## config.mk

```make
export PLATFORM = asap7
export DESIGN_NAME = cmp_filter_tdm
export DESIGN_NICKNAME = d
export VERILOG_FILES = /design/src/rtl/cmp_filter_pkg.sv /design/src/rtl/cmp_blend_unit.sv /design/src/rtl/cmp_filter_tdm.sv
export SDC_FILE = /design/constraint.sdc
export NUM_CORES = 1
export LEC_CHECK = 0
export BUFFER_PORTS_ARGS = -buffer_cell BUFx2_ASAP7_75t_R
export CAP_MARGIN = 20
export CORE_MARGIN = 1
export CORE_UTILIZATION = 50
export CORNER = TC
export CTS_BUF_LIST = BUFx8_ASAP7_75t_R
export DETAILED_ROUTE_END_ITERATION = 12
export HOLD_SLACK_MARGIN = 15.0
export PLACE_DENSITY = 0.7
export RECOVER_POWER = 100
export REMOVE_ABC_BUFFERS = 1
export SETUP_SLACK_MARGIN = 30.0
export SYNTH_ARGS = -nofsm -noshare
export SYNTH_HDL_FRONTEND = slang
export SYNTH_SLANG_ARGS = --single-unit
```

## constraint.sdc

```tcl
# times in ps, capacitances in fF
create_clock -name clk -period 2320 [get_ports clk]
set_clock_uncertainty 10 [all_clocks]
set_input_delay 232 -clock clk [delete_from_list [all_inputs] [get_ports clk]]
set_output_delay 232 -clock clk [all_outputs]
set_load 2 [all_outputs]
```

## src/rtl/cmp_filter_pkg.sv

```systemverilog
// cmp_filter_pkg: shared FSM states, default parameters and saturation helper for the complementary filter
package cmp_filter_pkg;
    typedef enum logic [1:0] {IDLE, CALC, DONE} fsm_t;
    localparam int DEF_N_CH = 3;
    localparam int DEF_W = 24;
    localparam int DEF_AW = 8;
    localparam int DEF_DT_SHIFT = 0;
    localparam logic [2:0] DEF_ACC_MASK = 3'b011;
    function automatic logic signed [63:0] sat(input logic signed [63:0] v, input int w);
        logic signed [63:0] hi, lo;
        hi = (64'sd1 <<< (w - 1)) - 64'sd1;
        lo = -(64'sd1 <<< (w - 1));
        return v > hi ? hi : v < lo ? lo : v;
    endfunction
endpackage

```

## src/rtl/cmp_blend_unit.sv

```systemverilog
// cmp_blend_unit: one channel of predict (gyro integration), accelerometer blend and saturation
module cmp_blend_unit import cmp_filter_pkg::*; #(
    parameter int W = DEF_W,
    parameter int AW = DEF_AW,
    parameter int DT_SHIFT = DEF_DT_SHIFT
) (
    input  logic signed [W-1:0] state,
    input  logic signed [W-1:0] gyro,
    input  logic signed [W-1:0] acc,
    input  logic [AW:0]         alpha,
    input  logic                blend_en,
    output logic signed [W-1:0] result
);
    localparam int PW = W + AW + 3;
    logic signed [W:0]    sum;
    logic signed [W-1:0]  pred;
    logic signed [W+1:0]  diff;
    logic signed [PW-1:0] p;
    logic signed [PW-1:0] bl;
    always_comb begin
        sum = (W+1)'(state) + (W+1)'(gyro >>> DT_SHIFT);
        pred = W'(sat(64'(sum), W));
        diff = (W+2)'(pred) - (W+2)'(acc);
        p = PW'(diff) * PW'($signed({1'b0, alpha}));
        bl = PW'(acc) + (p >>> AW);
        result = blend_en ? W'(sat(64'(bl), W)) : pred;
    end
endmodule

```

## src/rtl/cmp_filter_tdm.sv

```systemverilog
// cmp_filter_tdm: time-multiplexed N-channel complementary filter, one channel per clock through a shared blend unit
module cmp_filter_tdm import cmp_filter_pkg::*; #(
    parameter int N_CH = DEF_N_CH,
    parameter int W = DEF_W,
    parameter int AW = DEF_AW,
    parameter int DT_SHIFT = DEF_DT_SHIFT,
    parameter logic [N_CH-1:0] ACC_MASK = N_CH'(DEF_ACC_MASK)
) (
    input  logic              clk,
    input  logic              rst_n,
    input  logic              clr,
    input  logic              in_valid,
    output logic              in_ready,
    input  logic [N_CH*W-1:0] gyro_bus,
    input  logic [N_CH*W-1:0] acc_bus,
    input  logic [AW:0]       alpha,
    output logic [N_CH*W-1:0] angle_bus,
    output logic              out_valid,
    output logic              busy
);
    localparam int CW = N_CH > 1 ? $clog2(N_CH) : 1;
    localparam logic [AW:0] A_MAX = (AW+1)'(1) << AW;
    fsm_t              fsm;
    logic [CW-1:0]     ch;
    logic [N_CH*W-1:0] gyro_q;
    logic [N_CH*W-1:0] acc_q;
    logic [AW:0]       alpha_q;
    logic [N_CH*W-1:0] st;
    logic signed [W-1:0] res;

    assign in_ready = fsm == IDLE;
    assign busy = fsm != IDLE;

    cmp_blend_unit #(.W(W), .AW(AW), .DT_SHIFT(DT_SHIFT)) u_blend (
        .state(st[ch*W +: W]),
        .gyro(gyro_q[ch*W +: W]),
        .acc(acc_q[ch*W +: W]),
        .alpha(alpha_q),
        .blend_en(ACC_MASK[ch]),
        .result(res)
    );

    // angle_bus only moves in DONE so every channel updates in the same cycle
    always_ff @(posedge clk or negedge rst_n) begin
        if (!rst_n) begin
            fsm <= IDLE;
            ch <= '0;
            gyro_q <= '0;
            acc_q <= '0;
            alpha_q <= '0;
            st <= '0;
            angle_bus <= '0;
            out_valid <= 1'b0;
        end else if (clr) begin
            fsm <= IDLE;
            ch <= '0;
            st <= '0;
            angle_bus <= '0;
            out_valid <= 1'b0;
        end else begin
            out_valid <= 1'b0;
            case (fsm)
                IDLE: if (in_valid) begin
                    gyro_q <= gyro_bus;
                    acc_q <= acc_bus;
                    alpha_q <= alpha > A_MAX ? A_MAX : alpha;
                    ch <= '0;
                    fsm <= CALC;
                end
                CALC: begin
                    st[ch*W +: W] <= res;
                    if (ch == CW'(N_CH - 1)) fsm <= DONE;
                    else ch <= ch + CW'(1);
                end
                DONE: begin
                    angle_bus <= st;
                    out_valid <= 1'b1;
                    fsm <= IDLE;
                end
                default: fsm <= IDLE;
            endcase
        end
    end
endmodule

```

==> key figures, run 1 <==
Clocking
  – Clk sinks: 302
  – CTS tree: done
  – Later-pin clock latency in the skew report: roughly 90 ps
  – Clk buf depth: 3
  – CTS root buffer: BUFx8
  – Clk slew on worst S/H paths: 16 ps
  – CTS buffer count: 39
  – Hold Buf Count CTS: 0
  – H-tree levels: 2

Synthesis
  – Mapped cell area: 427 um^2
  – Post-synthesis async set-or-reset flop share: 100%
  – Yosys reg bits: 302
  – Seq/Total Area, Yosys: 26.8%
  – Ys flop type: DFFASRHQNx1
  – Cells after Synth: 3290
  – Cell variety after synth: 54
  – Synthesis Warnings: 1
  – Avg Inst Size Synth: 0.130 um^2

Placement
  – Port bufs: 231
  – DP Worst Slack: -40.4 ps
  – Dpl cells: 3948
  – GP Congestion: between 0.6 and 0.7
  – Placed inst area: 455 um^2
  – Post-detail-place hpwl: a little under 8 mm

Critical path
  – Largest stage delay, worst path: 99 ps
  – Arr. time, crit path: 2302 ps
  – Flop-to-flop setup slack: 86 ps
  – Worst reg2reg endpoint: st[30]
  – Critical Path Fanout Max: 24
  – Worst Reg-to-Reg Cells: 63
  – Worst path required time: 2388 ps
  – Most Frequent Cell on Critical Path: MAJx2
  – Setup crit start kind: register
  – WS Path Type: reg2reg
  – Reg2reg start: ch[0]
  – Slowest-stage cell, CP: FAx1
  – Critical Path End Type: register

Floorplanning
  – DIE AREA: 975 um^2
  – Die Span Y: 31.2 um
  – Core Region: 842 um^2
  – Die width: 31.2 um
  – Row cnt: 107
  – Initial core utilization: 50.7%
  – I/O pin total: about 230

Timing
  – Slew @ Worst Pin: a little under 600 ps
  – RSZ-0062 raised after global routing: false
  – Final hold viol count: 0
  – Setup violations, final: 0
  – Tmin final: 2234 ps
  – Worst setup margin: 86.2 ps
  – Worst hold margin: 42.5 ps
  – Slew margin rel.: -82.5%
  – Period utilization: 96.3%
  – Fin. max-slew vios: approximately 560
  – F_max: between 400 and 500 MHz

Detailed routing
  – DR pass1 iterations: 4
  – Iter 0 DRT Violations: 927
  – Via count: between 30000 and 40000
  – Drc violations: 0
  – DRT antenna net count: 0
  – WL per Instance: 2.55 um
  – Vias per cell: 7.79
  – Wirelength, routed: 10.4 mm

Status
  – Violated checks: max-capacitance violations, max-slew violations
  – Status: finished with violations

Finish
  – Layout Cells excl Fill: 4078
  – Share of post-route cells with drive strength above 1: 35.1%
  – Diode count: 0
  – Synth-to-Final Area Change: 10.2%
  – Design Area, Final: around 470 um^2
  – Fin nets: 4115
  – Fill count: 4636

GRT
  – Overall routing resource usage: ~12%
  – Largest net degree at the start of global routing: between 100 and 150
  – First-pass GRT wire length: 15.6 mm
  – Grt ovf: 0
  – Vias in the first global route: 28800

Min path
  – Worst Hold Endpoint: angle_bus[62]
  – Hold Startpoint: st[62]
  – Worst Hold Depth: 1
  – Hold crit path type: reg2reg

Flow run
  – Maximum capacitance violations: 1
-- worst max-delay path by stage --
stage / startpoint / end / slack [ps] / cells past startpoint
3_5_place_dp: ch[0] / st[6] / -40 / 61
6_report: ch[0] / st[30] / 86 / 63
5_1_grt: ch[0] / st[1] / 12 / 63
2_1_floorplan: ch[0] / st[24] / -1093 / 60
3_3_place_gp: ch[0] / st[28] / -24 / 61
4_1_cts: ch[0] / st[28] / 30 / 63
-- metal layers --
layer	routed length [um]	track usage [%]	vias to the layer above
M7	0	0	-
M6	1	0	0
M5	236	1.72	2
M4	1230	3.25	224
M3	5240	26.5	2199
M2	3690	29.1	18000
M1	-	-	11400
-- critical path, delay by kind of cell (launching register included) --
kind / cells / cell delay (ps)
compound gates: 20 / 593
fa+ha+maj: 18 / 717
flops: 1 / 80
xor+xnor: 7 / 268
simple gates: 8 / 273
buf+inv: 10 / 259
-- flip-flops by register name, summed over array words and instances, names as in the netlist --
signal and cells:
acc_q 72, out_valid 1, ch 2, st 72
fsm 2, gyro_q 72, angle_bus 72, alpha_q 9
-- placed cells by master, fill, tap and decap left out, drive strengths merged, types with 84 or more instances in the layout --
master / netlist / final
OR3: 100 / 100
OA21: 86 / 86
AND2: 228 / 228
TIEHI: 1 / 302
MAJ: 95 / 95
AO21: 277 / 277
AND3: 84 / 84
OR2: 119 / 121
XNOR2: 145 / 145
INV: 468 / 492
DFFASRHQN: 302 / 302
NOR2: 247 / 247
BUF: 186 / 370
FA: 177 / 177
NAND2: 138 / 138
-- cells in the mapped netlist, types with 4 or more instances --
| cell | number | area, um^2 |
|---|---|---|
| AOI21x1 | 39 | 4.55 |
| AND3x1 | 80 | 7.00 |
| AO32x1 | 35 | 4.08 |
| XNOR2x1 | 7 | 1.22 |
| OAI21x1 | 25 | 2.92 |
| MAJx2 | 95 | 12.5 |
| OA21x2 | 86 | 8.78 |
| NOR3x1 | 7 | 1.12 |
| AO22x1 | 14 | 1.84 |
| BUFx2 | 148 | 10.8 |
| OR5x1 | 6 | 0.700 |
| AND5x1 | 4 | 0.467 |
| OA31x2 | 13 | 2.84 |
| AO32x2 | 40 | 5.25 |
| BUFx4f | 5 | 0.583 |
| OR2x2 | 118 | 10.3 |
| AND4x1 | 17 | 1.74 |
| XOR2x2 | 73 | 11.7 |
| FAx1 | 177 | 36.1 |
| OR4x1 | 54 | 5.51 |
| AOI22x1 | 12 | 1.75 |
| AO21x1 | 275 | 24.1 |
| XNOR2x2 | 138 | 22.1 |
| OR3x1 | 100 | 8.75 |
| OAI22x1 | 81 | 11.8 |
| AND2x2 | 227 | 19.9 |
| NAND2x1 | 138 | 12.1 |
| INVx1 | 466 | 20.4 |
| BUFx6f | 11 | 1.60 |
| OA211x2 | 76 | 8.86 |
| NAND3x1 | 16 | 2.57 |
| AO211x2 | 35 | 8.16 |
| DFFASRHQNx1 | 302 | 114 |
| OA22x2 | 11 | 1.60 |
| AOI211x1 | 30 | 5.25 |
| AO221x1 | 26 | 3.79 |
| BUFx3 | 21 | 1.84 |
| AOI221x1 | 5 | 1.02 |
| NOR2x1 | 247 | 21.6 |
| AO31x2 | 12 | 2.80 |
-- final cells by class --
class / count / area, um^2 / share of cell area [%]
clock buffers: 45 / 7.87 / 1.67
tie cells: 302 / 13.2 / 2.81
clock inverters: 25 / 1.81 / 0.384
inverters: 468 / 20.6 / 4.37
repair buffers: 325 / 25.9 / 5.50
multi-input cells: 2343 / 279 / 59.3
well taps: 268 / 7.81 / 1.66
flip-flops and latches: 302 / 114 / 24.3
-- metrics by stage --
stage	setup TNS (ps)	utilization (%)
6_report	0	55.9
5_1_grt	0	55.9
3_5_place_dp	-1640	54.0
4_1_cts	0	55.2
3_3_place_gp	-943	53.9
2_1_floorplan	-52210	-
-- cells by family after synthesis --
logic type	synth area share, %
compound gates	23.6
xor+xnor	8.21
fa+ha+maj	11.4
buf+inv	8.34
flops	26.8
other cells	0.0102
simple gates	21.7
-- repair_timing --
item	4_1_cts	5_1_grt
endpoints found under the setup margin	46	48
gates resized for setup	0	20
setup buffers	5	42
pin swaps	6	34
gates cloned	3	9
Power of run 1 is not shown: default switching activity piles up to over one toggle a cycle in this logic, so the estimate is an artifact.
==> run 2, diff against run 1 <==
- CORE_ASPECT_RATIO: unset -> 1.75
==> run 2 against run 1 <==
Against the previous run: the run still ends with max-capacitance violations, max-slew violations unresolved; flip-flop and latch count did not move; largest cell class unchanged; core utilization rose by 0.19 points; routed wire length rose by 6.6%; global-route usage rose by 0.59 points; fmax fell by 0.64%; critical path depth did not move; design area rose by 0.62%; sequential share of layout area fell by 0.15 points; count of clock-buffer cells in the layout rose by 1; critical path type unchanged; highest routed layer is now M7; first-iteration DRC count fell by 31%; die area rose by 0.47%; setup slack got worse by 14 ps.
==> key figures, run 2 (same netlist as run 1, synthesis figures left out) <==
Placement
  – Port bufs: 231 (unchanged)
  – Post-detail-place hpwl: 8.54 mm (+9.8%)
  – DP Worst Slack: -63.5 ps (-23.1 ps)
  – GP Congestion: 0.634 (+5.0%)

Finish
  – Seq. cell area: 114 um^2 (unchanged)
  – Fin nets: 4135 (+0.49%)
  – Synth-to-Final Area Change: 10.9%
  – Share of post-route cells with drive strength above 1: 35.3% (+0.19 points)
  – Most frequent cells in the layout: INVx1 (477), DFFASRHQNx1 (302), TIEHIx1 (302)
  – Fill count: 4747 (+2.4%)
  – Area of the multi-input gates: 279 um^2 (about the same)
  – Most common cell after layout, fill and taps aside: INVx1
  – Diode count: 0 (unchanged)

Floorplanning
  – DIE AREA: 980 um^2 (+0.47%)
  – Die Span Y: 40.7 um (+30%)
  – Initial core utilization: 50.6% (-0.14 points)
  – Die width: 24.1 um (-23%)
  – Row cnt: 142 (+33%)
  – Core Region: 845 um^2 (+0.27%)
  – I/O pin total: 232 (unchanged)

Critical path
  – Critical Path Fanout Max: 25 (+4.2%)
  – Most Frequent Cell on Critical Path: MAJx2
  – CP top delay family: adder cells
  – Worst path required time: 2375 ps (-13 ps)
  – WS Path Type: reg2reg
  – Largest stage delay, worst path: 90 ps (-8 ps)
  – Critical Path End Type: register
  – Arr. time, crit path: 2304 ps (+2 ps)
  – Buf/Inv on CP: 9 (-1)
  – Setup crit start kind: register
  – Slowest-stage cell, CP: FAx1

Timing
  – Setup violations, final: 0 (unchanged)
  – Fin. max-slew vios: 267 (-52%)
  – Tmin final: 2248 ps (+14.3 ps)
  – F_max: 445 MHz (-0.64%)
  – Worst setup margin: 71.9 ps (-14.3 ps)
  – Period utilization: 96.9% (+0.62 points)
  – Slew margin rel.: -71.3% (+11 points)
  – RSZ-0062 raised after global routing: false
  – Slew @ Worst Pin: 548 ps (-35.8 ps)
  – Final hold viol count: 0 (unchanged)

Clocking
  – Later-pin clock latency in the skew report: 87 ps (-2 ps)
  – CTS buffer count: 37 (-5.1%)
  – CTS root buffer: BUFx8
  – H-tree levels: 2 (unchanged)
  – CTS tree: done
  – Clk slew on worst S/H paths: 16 ps (about the same)
  – Clk sinks: 302 (unchanged)
  – Clk buf depth: 3 (unchanged)

Status
  – Violated checks: max-capacitance violations, max-slew violations
  – Status: finished with violations

Detailed routing
  – WL per Instance: 2.70 um (+5.8%)
  – Drc violations: 0 (unchanged)
  – Iter 0 DRT Violations: 637 (-31%)
  – Vias per cell: 7.79 (about the same)
  – Wirelength, routed: 11.1 mm (+6.6%)
  – M4 Routed Length: 921 um (-25%)
  – DRT antenna net count: 0 (unchanged)
  – WL M3: 6.30 mm (+20%)
  – DR pass1 iterations: 4 (unchanged)
  – Top Metal Used: M7
  – Via count: 32000 (+0.80%)
  – DRT M2 WL: 3.32 mm (-10%)

GRT
  – First-pass GRT wire length: 16.2 mm (+3.8%)
  – Grt ovf: 0 (unchanged)
  – Largest net degree at the start of global routing: 94 (-24%)
  – Vias in the first global route: 29200 (+1.3%)
  – Overall routing resource usage: 13.0% (+0.59 points)

Flow run
  – Maximum capacitance violations: 1 (unchanged)

Min path
  – Hold crit path type: reg2reg
## run 2: layer usage
metal,track usage (%),vias to the layer above
M7,0.0281,-
M6,0.0509,2
M5,4.06,5
M4,1.88,313
M3,31.2,2065
M2,25.4,18200
M1,-,11400
## run 2: per-stage QoR
stage	util [%]	cell area [um^2]	setup TNS [ps]	hold slack (ps)	std cells
after floorplan	-	425	-52210	45.4	3405
after global placement	54.2	458	-1804	46.0	3995
after detailed placement	54.3	458	-2688	46.6	3996
after CTS	55.4	468	0	44.1	4064
after global routing	56.1	474	0	46.1	4110
final	56.1	474	0	44.2	4110
## run 2: final cells by class
| cell class | instances | share of cell area (%) |
|---|---|---|
| multi-input cells | 2343 | 58.9 |
| flip-flops and latches | 302 | 24.2 |
| repair buffers | 347 | 6.15 |
| inverters | 468 | 4.34 |
| tie cells | 302 | 2.79 |
| well taps | 284 | 1.75 |
| clock buffers | 46 | 1.70 |
| clock inverters | 18 | 0.212 |
## run 2: path summary, 6_finish.rpt
check	slack, ps	end	from	depth (start not counted)
worst min register to register	44	angle_bus[44]	st[44]	1
worst min-delay path	44	angle_bus[44]	st[44]	1
worst max-delay path	72	st[13]	ch[1]	63
worst max register to register	72	st[13]	ch[1]	63
min in group asynchronous	183	acc_q[21]	rst_n	1
max in group asynchronous	1600	gyro_q[5]	rst_n	4
## run 2: what timing repair did
item / in CTS / in global routing
hold buffers: 0 / 0
endpoints found under the setup margin: 46 / 48
gates resized for setup: 0 / 12
gates cloned: 3 / 12
pin swaps: 4 / 19
endpoints found under the hold margin: 0 / 0
setup buffers: 1 / 34
Power of run 2 is left out for the same reason.
==> run 3, diff against run 2 <==
- PLACE_DENSITY: 0.7 -> 0.76
==> run 3 against run 2 <==
Against the previous run: the run still ends with max-capacitance violations, max-slew violations unresolved; count of clock-buffer cells in the layout decreased by 2; design area decreased by 0.50%; setup slack got worse by 7.4 ps; register-to-register slack got worse by 7 ps; non-clock buffer count increased by 6; sequential share of layout area increased by 0.12 points; core utilization decreased by 0.28 points; critical endpoint is now st[35]; highest routed layer is now M5.
==> key figures, run 3 (same netlist as run 1, synthesis figures left out) <==
Floorplanning
  – Row cnt: 142 (unchanged)
  – Die width: 24.1 um (unchanged)
  – Initial core utilization: 50.6% (unchanged)
  – Die Span Y: 40.7 um (unchanged)
  – DIE AREA: 980 um^2 (unchanged)
  – Core Region: 845 um^2 (unchanged)
  – I/O pin total: 232 (unchanged)

Clocking
  – Cells resized by post-CTS repair: 0 (unchanged)
  – Clk slew on worst S/H paths: 16 ps (about the same)
  – Clk sinks: 302 (unchanged)
  – CTS root buffer: BUFx8
  – CTS buffer count: 36 (-2.7%)
  – CTS tree: done
  – H-tree levels: 2 (unchanged)
  – Clk buf depth: 3 (unchanged)
  – Later-pin clock latency in the skew report: 88 ps (about the same)

Finish
  – Seq. cell area: 114 um^2 (unchanged)
  – Fill count: 4557 (-4.0%)
  – Most common cell after layout, fill and taps aside: INVx1
  – Synth-to-Final Area Change: 10.4%
  – Area of the multi-input gates: 278 um^2 (-0.48%)
  – Diode count: 0 (unchanged)
  – Most frequent cells in the layout: INVx1 (475), DFFASRHQNx1 (302), TIEHIx1 (302)
  – Share of post-route cells with drive strength above 1: 35.3% (about the same)
  – Fin nets: 4133 (-0.048%)

Critical path
  – Worst path required time: 2378 ps (+3 ps)
  – Critical Path Fanout Max: 50 (+100%)
  – Setup crit start kind: register
  – WS Path Type: reg2reg
  – Arr. time, crit path: 2314 ps (+10 ps)
  – Largest stage delay, worst path: 95 ps (+5 ps)
  – Slowest-stage cell, CP: FAx1
  – Critical Path End Type: register
  – Flop-to-flop setup slack: 64 ps (-7 ps)
  – Most Frequent Cell on Critical Path: MAJx2

GRT
  – Overall routing resource usage: 12.9% (-0.18 points)
  – Grt ovf: 0 (unchanged)
  – First-pass GRT wire length: 16.1 mm (-0.68%)
  – Vias in the first global route: 29500 (+1.2%)
  – Largest net degree at the start of global routing: 97 (+3.2%)

Timing
  – Setup violations, final: 0 (unchanged)
  – Tmin final: 2256 ps (+7.40 ps)
  – RSZ-0062 raised after global routing: false
  – Worst setup margin: 64.5 ps (-7.40 ps)
  – Slew @ Worst Pin: 542 ps (-5.96 ps)
  – Final hold viol count: 0 (unchanged)
  – F_max: 443 MHz (-0.33%)
  – Worst hold margin: 42.9 ps (-1.30 ps)
  – Slew margin rel.: -69.4% (+1.9 points)
  – Fin. max-slew vios: 311 (+16%)
  – Period utilization: 97.2% (+0.32 points)

Status
  – Status: finished with violations
  – Violated checks: max-capacitance violations, max-slew violations

Placement
  – GP Congestion: 0.633 (-0.20%)
  – Post-detail-place hpwl: 8.48 mm (-0.75%)
  – DP Worst Slack: -102 ps (-38.0 ps)
  – Port bufs: 231 (unchanged)

Flow run
  – Maximum capacitance violations: 1 (unchanged)

Detailed routing
  – Vias per cell: 7.73 (-0.77%)
  – Top Metal Used: M5
  – WL per Instance: 2.59 um (-3.9%)
  – DRT M2 WL: 3.14 mm (-5.4%)
  – DRT antenna net count: 0 (unchanged)
  – M4 Routed Length: 924 um (+0.33%)
  – DR pass1 iterations: 4 (unchanged)
  – Wirelength, routed: 10.6 mm (-4.0%)
  – Iter 0 DRT Violations: 861 (+35%)
  – Via count: 31800 (-0.79%)
  – Drc violations: 0 (unchanged)
  – WL M3: 5.91 mm (-6.2%)

Min path
  – Hold crit path type: reg2reg
## run 3: area by class of cell
| cell class | instances | share of cell area (%) |
|---|---|---|
| clock buffers | 44 | 1.63 |
| clock inverters | 20 | 0.244 |
| inverters | 468 | 4.36 |
| multi-input cells | 2336 | 58.9 |
| flip-flops and latches | 302 | 24.3 |
| well taps | 284 | 1.76 |
| tie cells | 302 | 2.80 |
| repair buffers | 353 | 6.00 |
## run 3: metrics by stage
| stage | instance area [um^2] | utilization [%] | instances | TNS (ps) |
|---|---|---|---|---|
| 3_3_place_gp | 462 | 54.7 | 4038 | -3153 |
| 3_5_place_dp | 462 | 54.7 | 4039 | -4455 |
| 4_1_cts | 471 | 55.8 | 4105 | 0 |
| 2_1_floorplan | 425 | - | 3405 | -52210 |
| 5_1_grt | 471 | 55.8 | 4109 | 0 |
| 6_report | 471 | 55.8 | 4109 | 0 |
## run 3: timing repair
item	4_1_cts	5_1_grt
hold buffers	0	0
cloned	1	2
setup endpoints to repair	48	46
pin swaps	1	8
setup buffers	1	2
## run 3: path summary, 6_finish.rpt
kind,from,end,cells after the start
worst min register to register,st[43],angle_bus[43],1
min in group asynchronous,rst_n,acc_q[21],1
worst max-delay path,ch[0],st[35],63
worst min-delay path,st[43],angle_bus[43],1
max in group asynchronous,rst_n,acc_q[20],3
worst max register to register,ch[0],st[35],63
## run 3: critical path, delay by kind of cell, from the launching register on
family	cells	cell delay, ps
simple gates	7	239
fa+ha+maj	22	803
buf+inv	9	280
compound gates	23	698
xor+xnor	2	70
flops	1	79
## run 3: layer usage
| metal | vias to the layer above | global-route usage (%) |
|---|---|---|
| M1 | 11400 | - |
| M4 | 366 | 1.86 |
| M3 | 2084 | 29.9 |
| M6 | 0 | 0 |
| M5 | 0 | 5.08 |
| M2 | 17900 | 25.2 |
| M7 | - | 0 |
Power of run 3 is left out for the same reason.
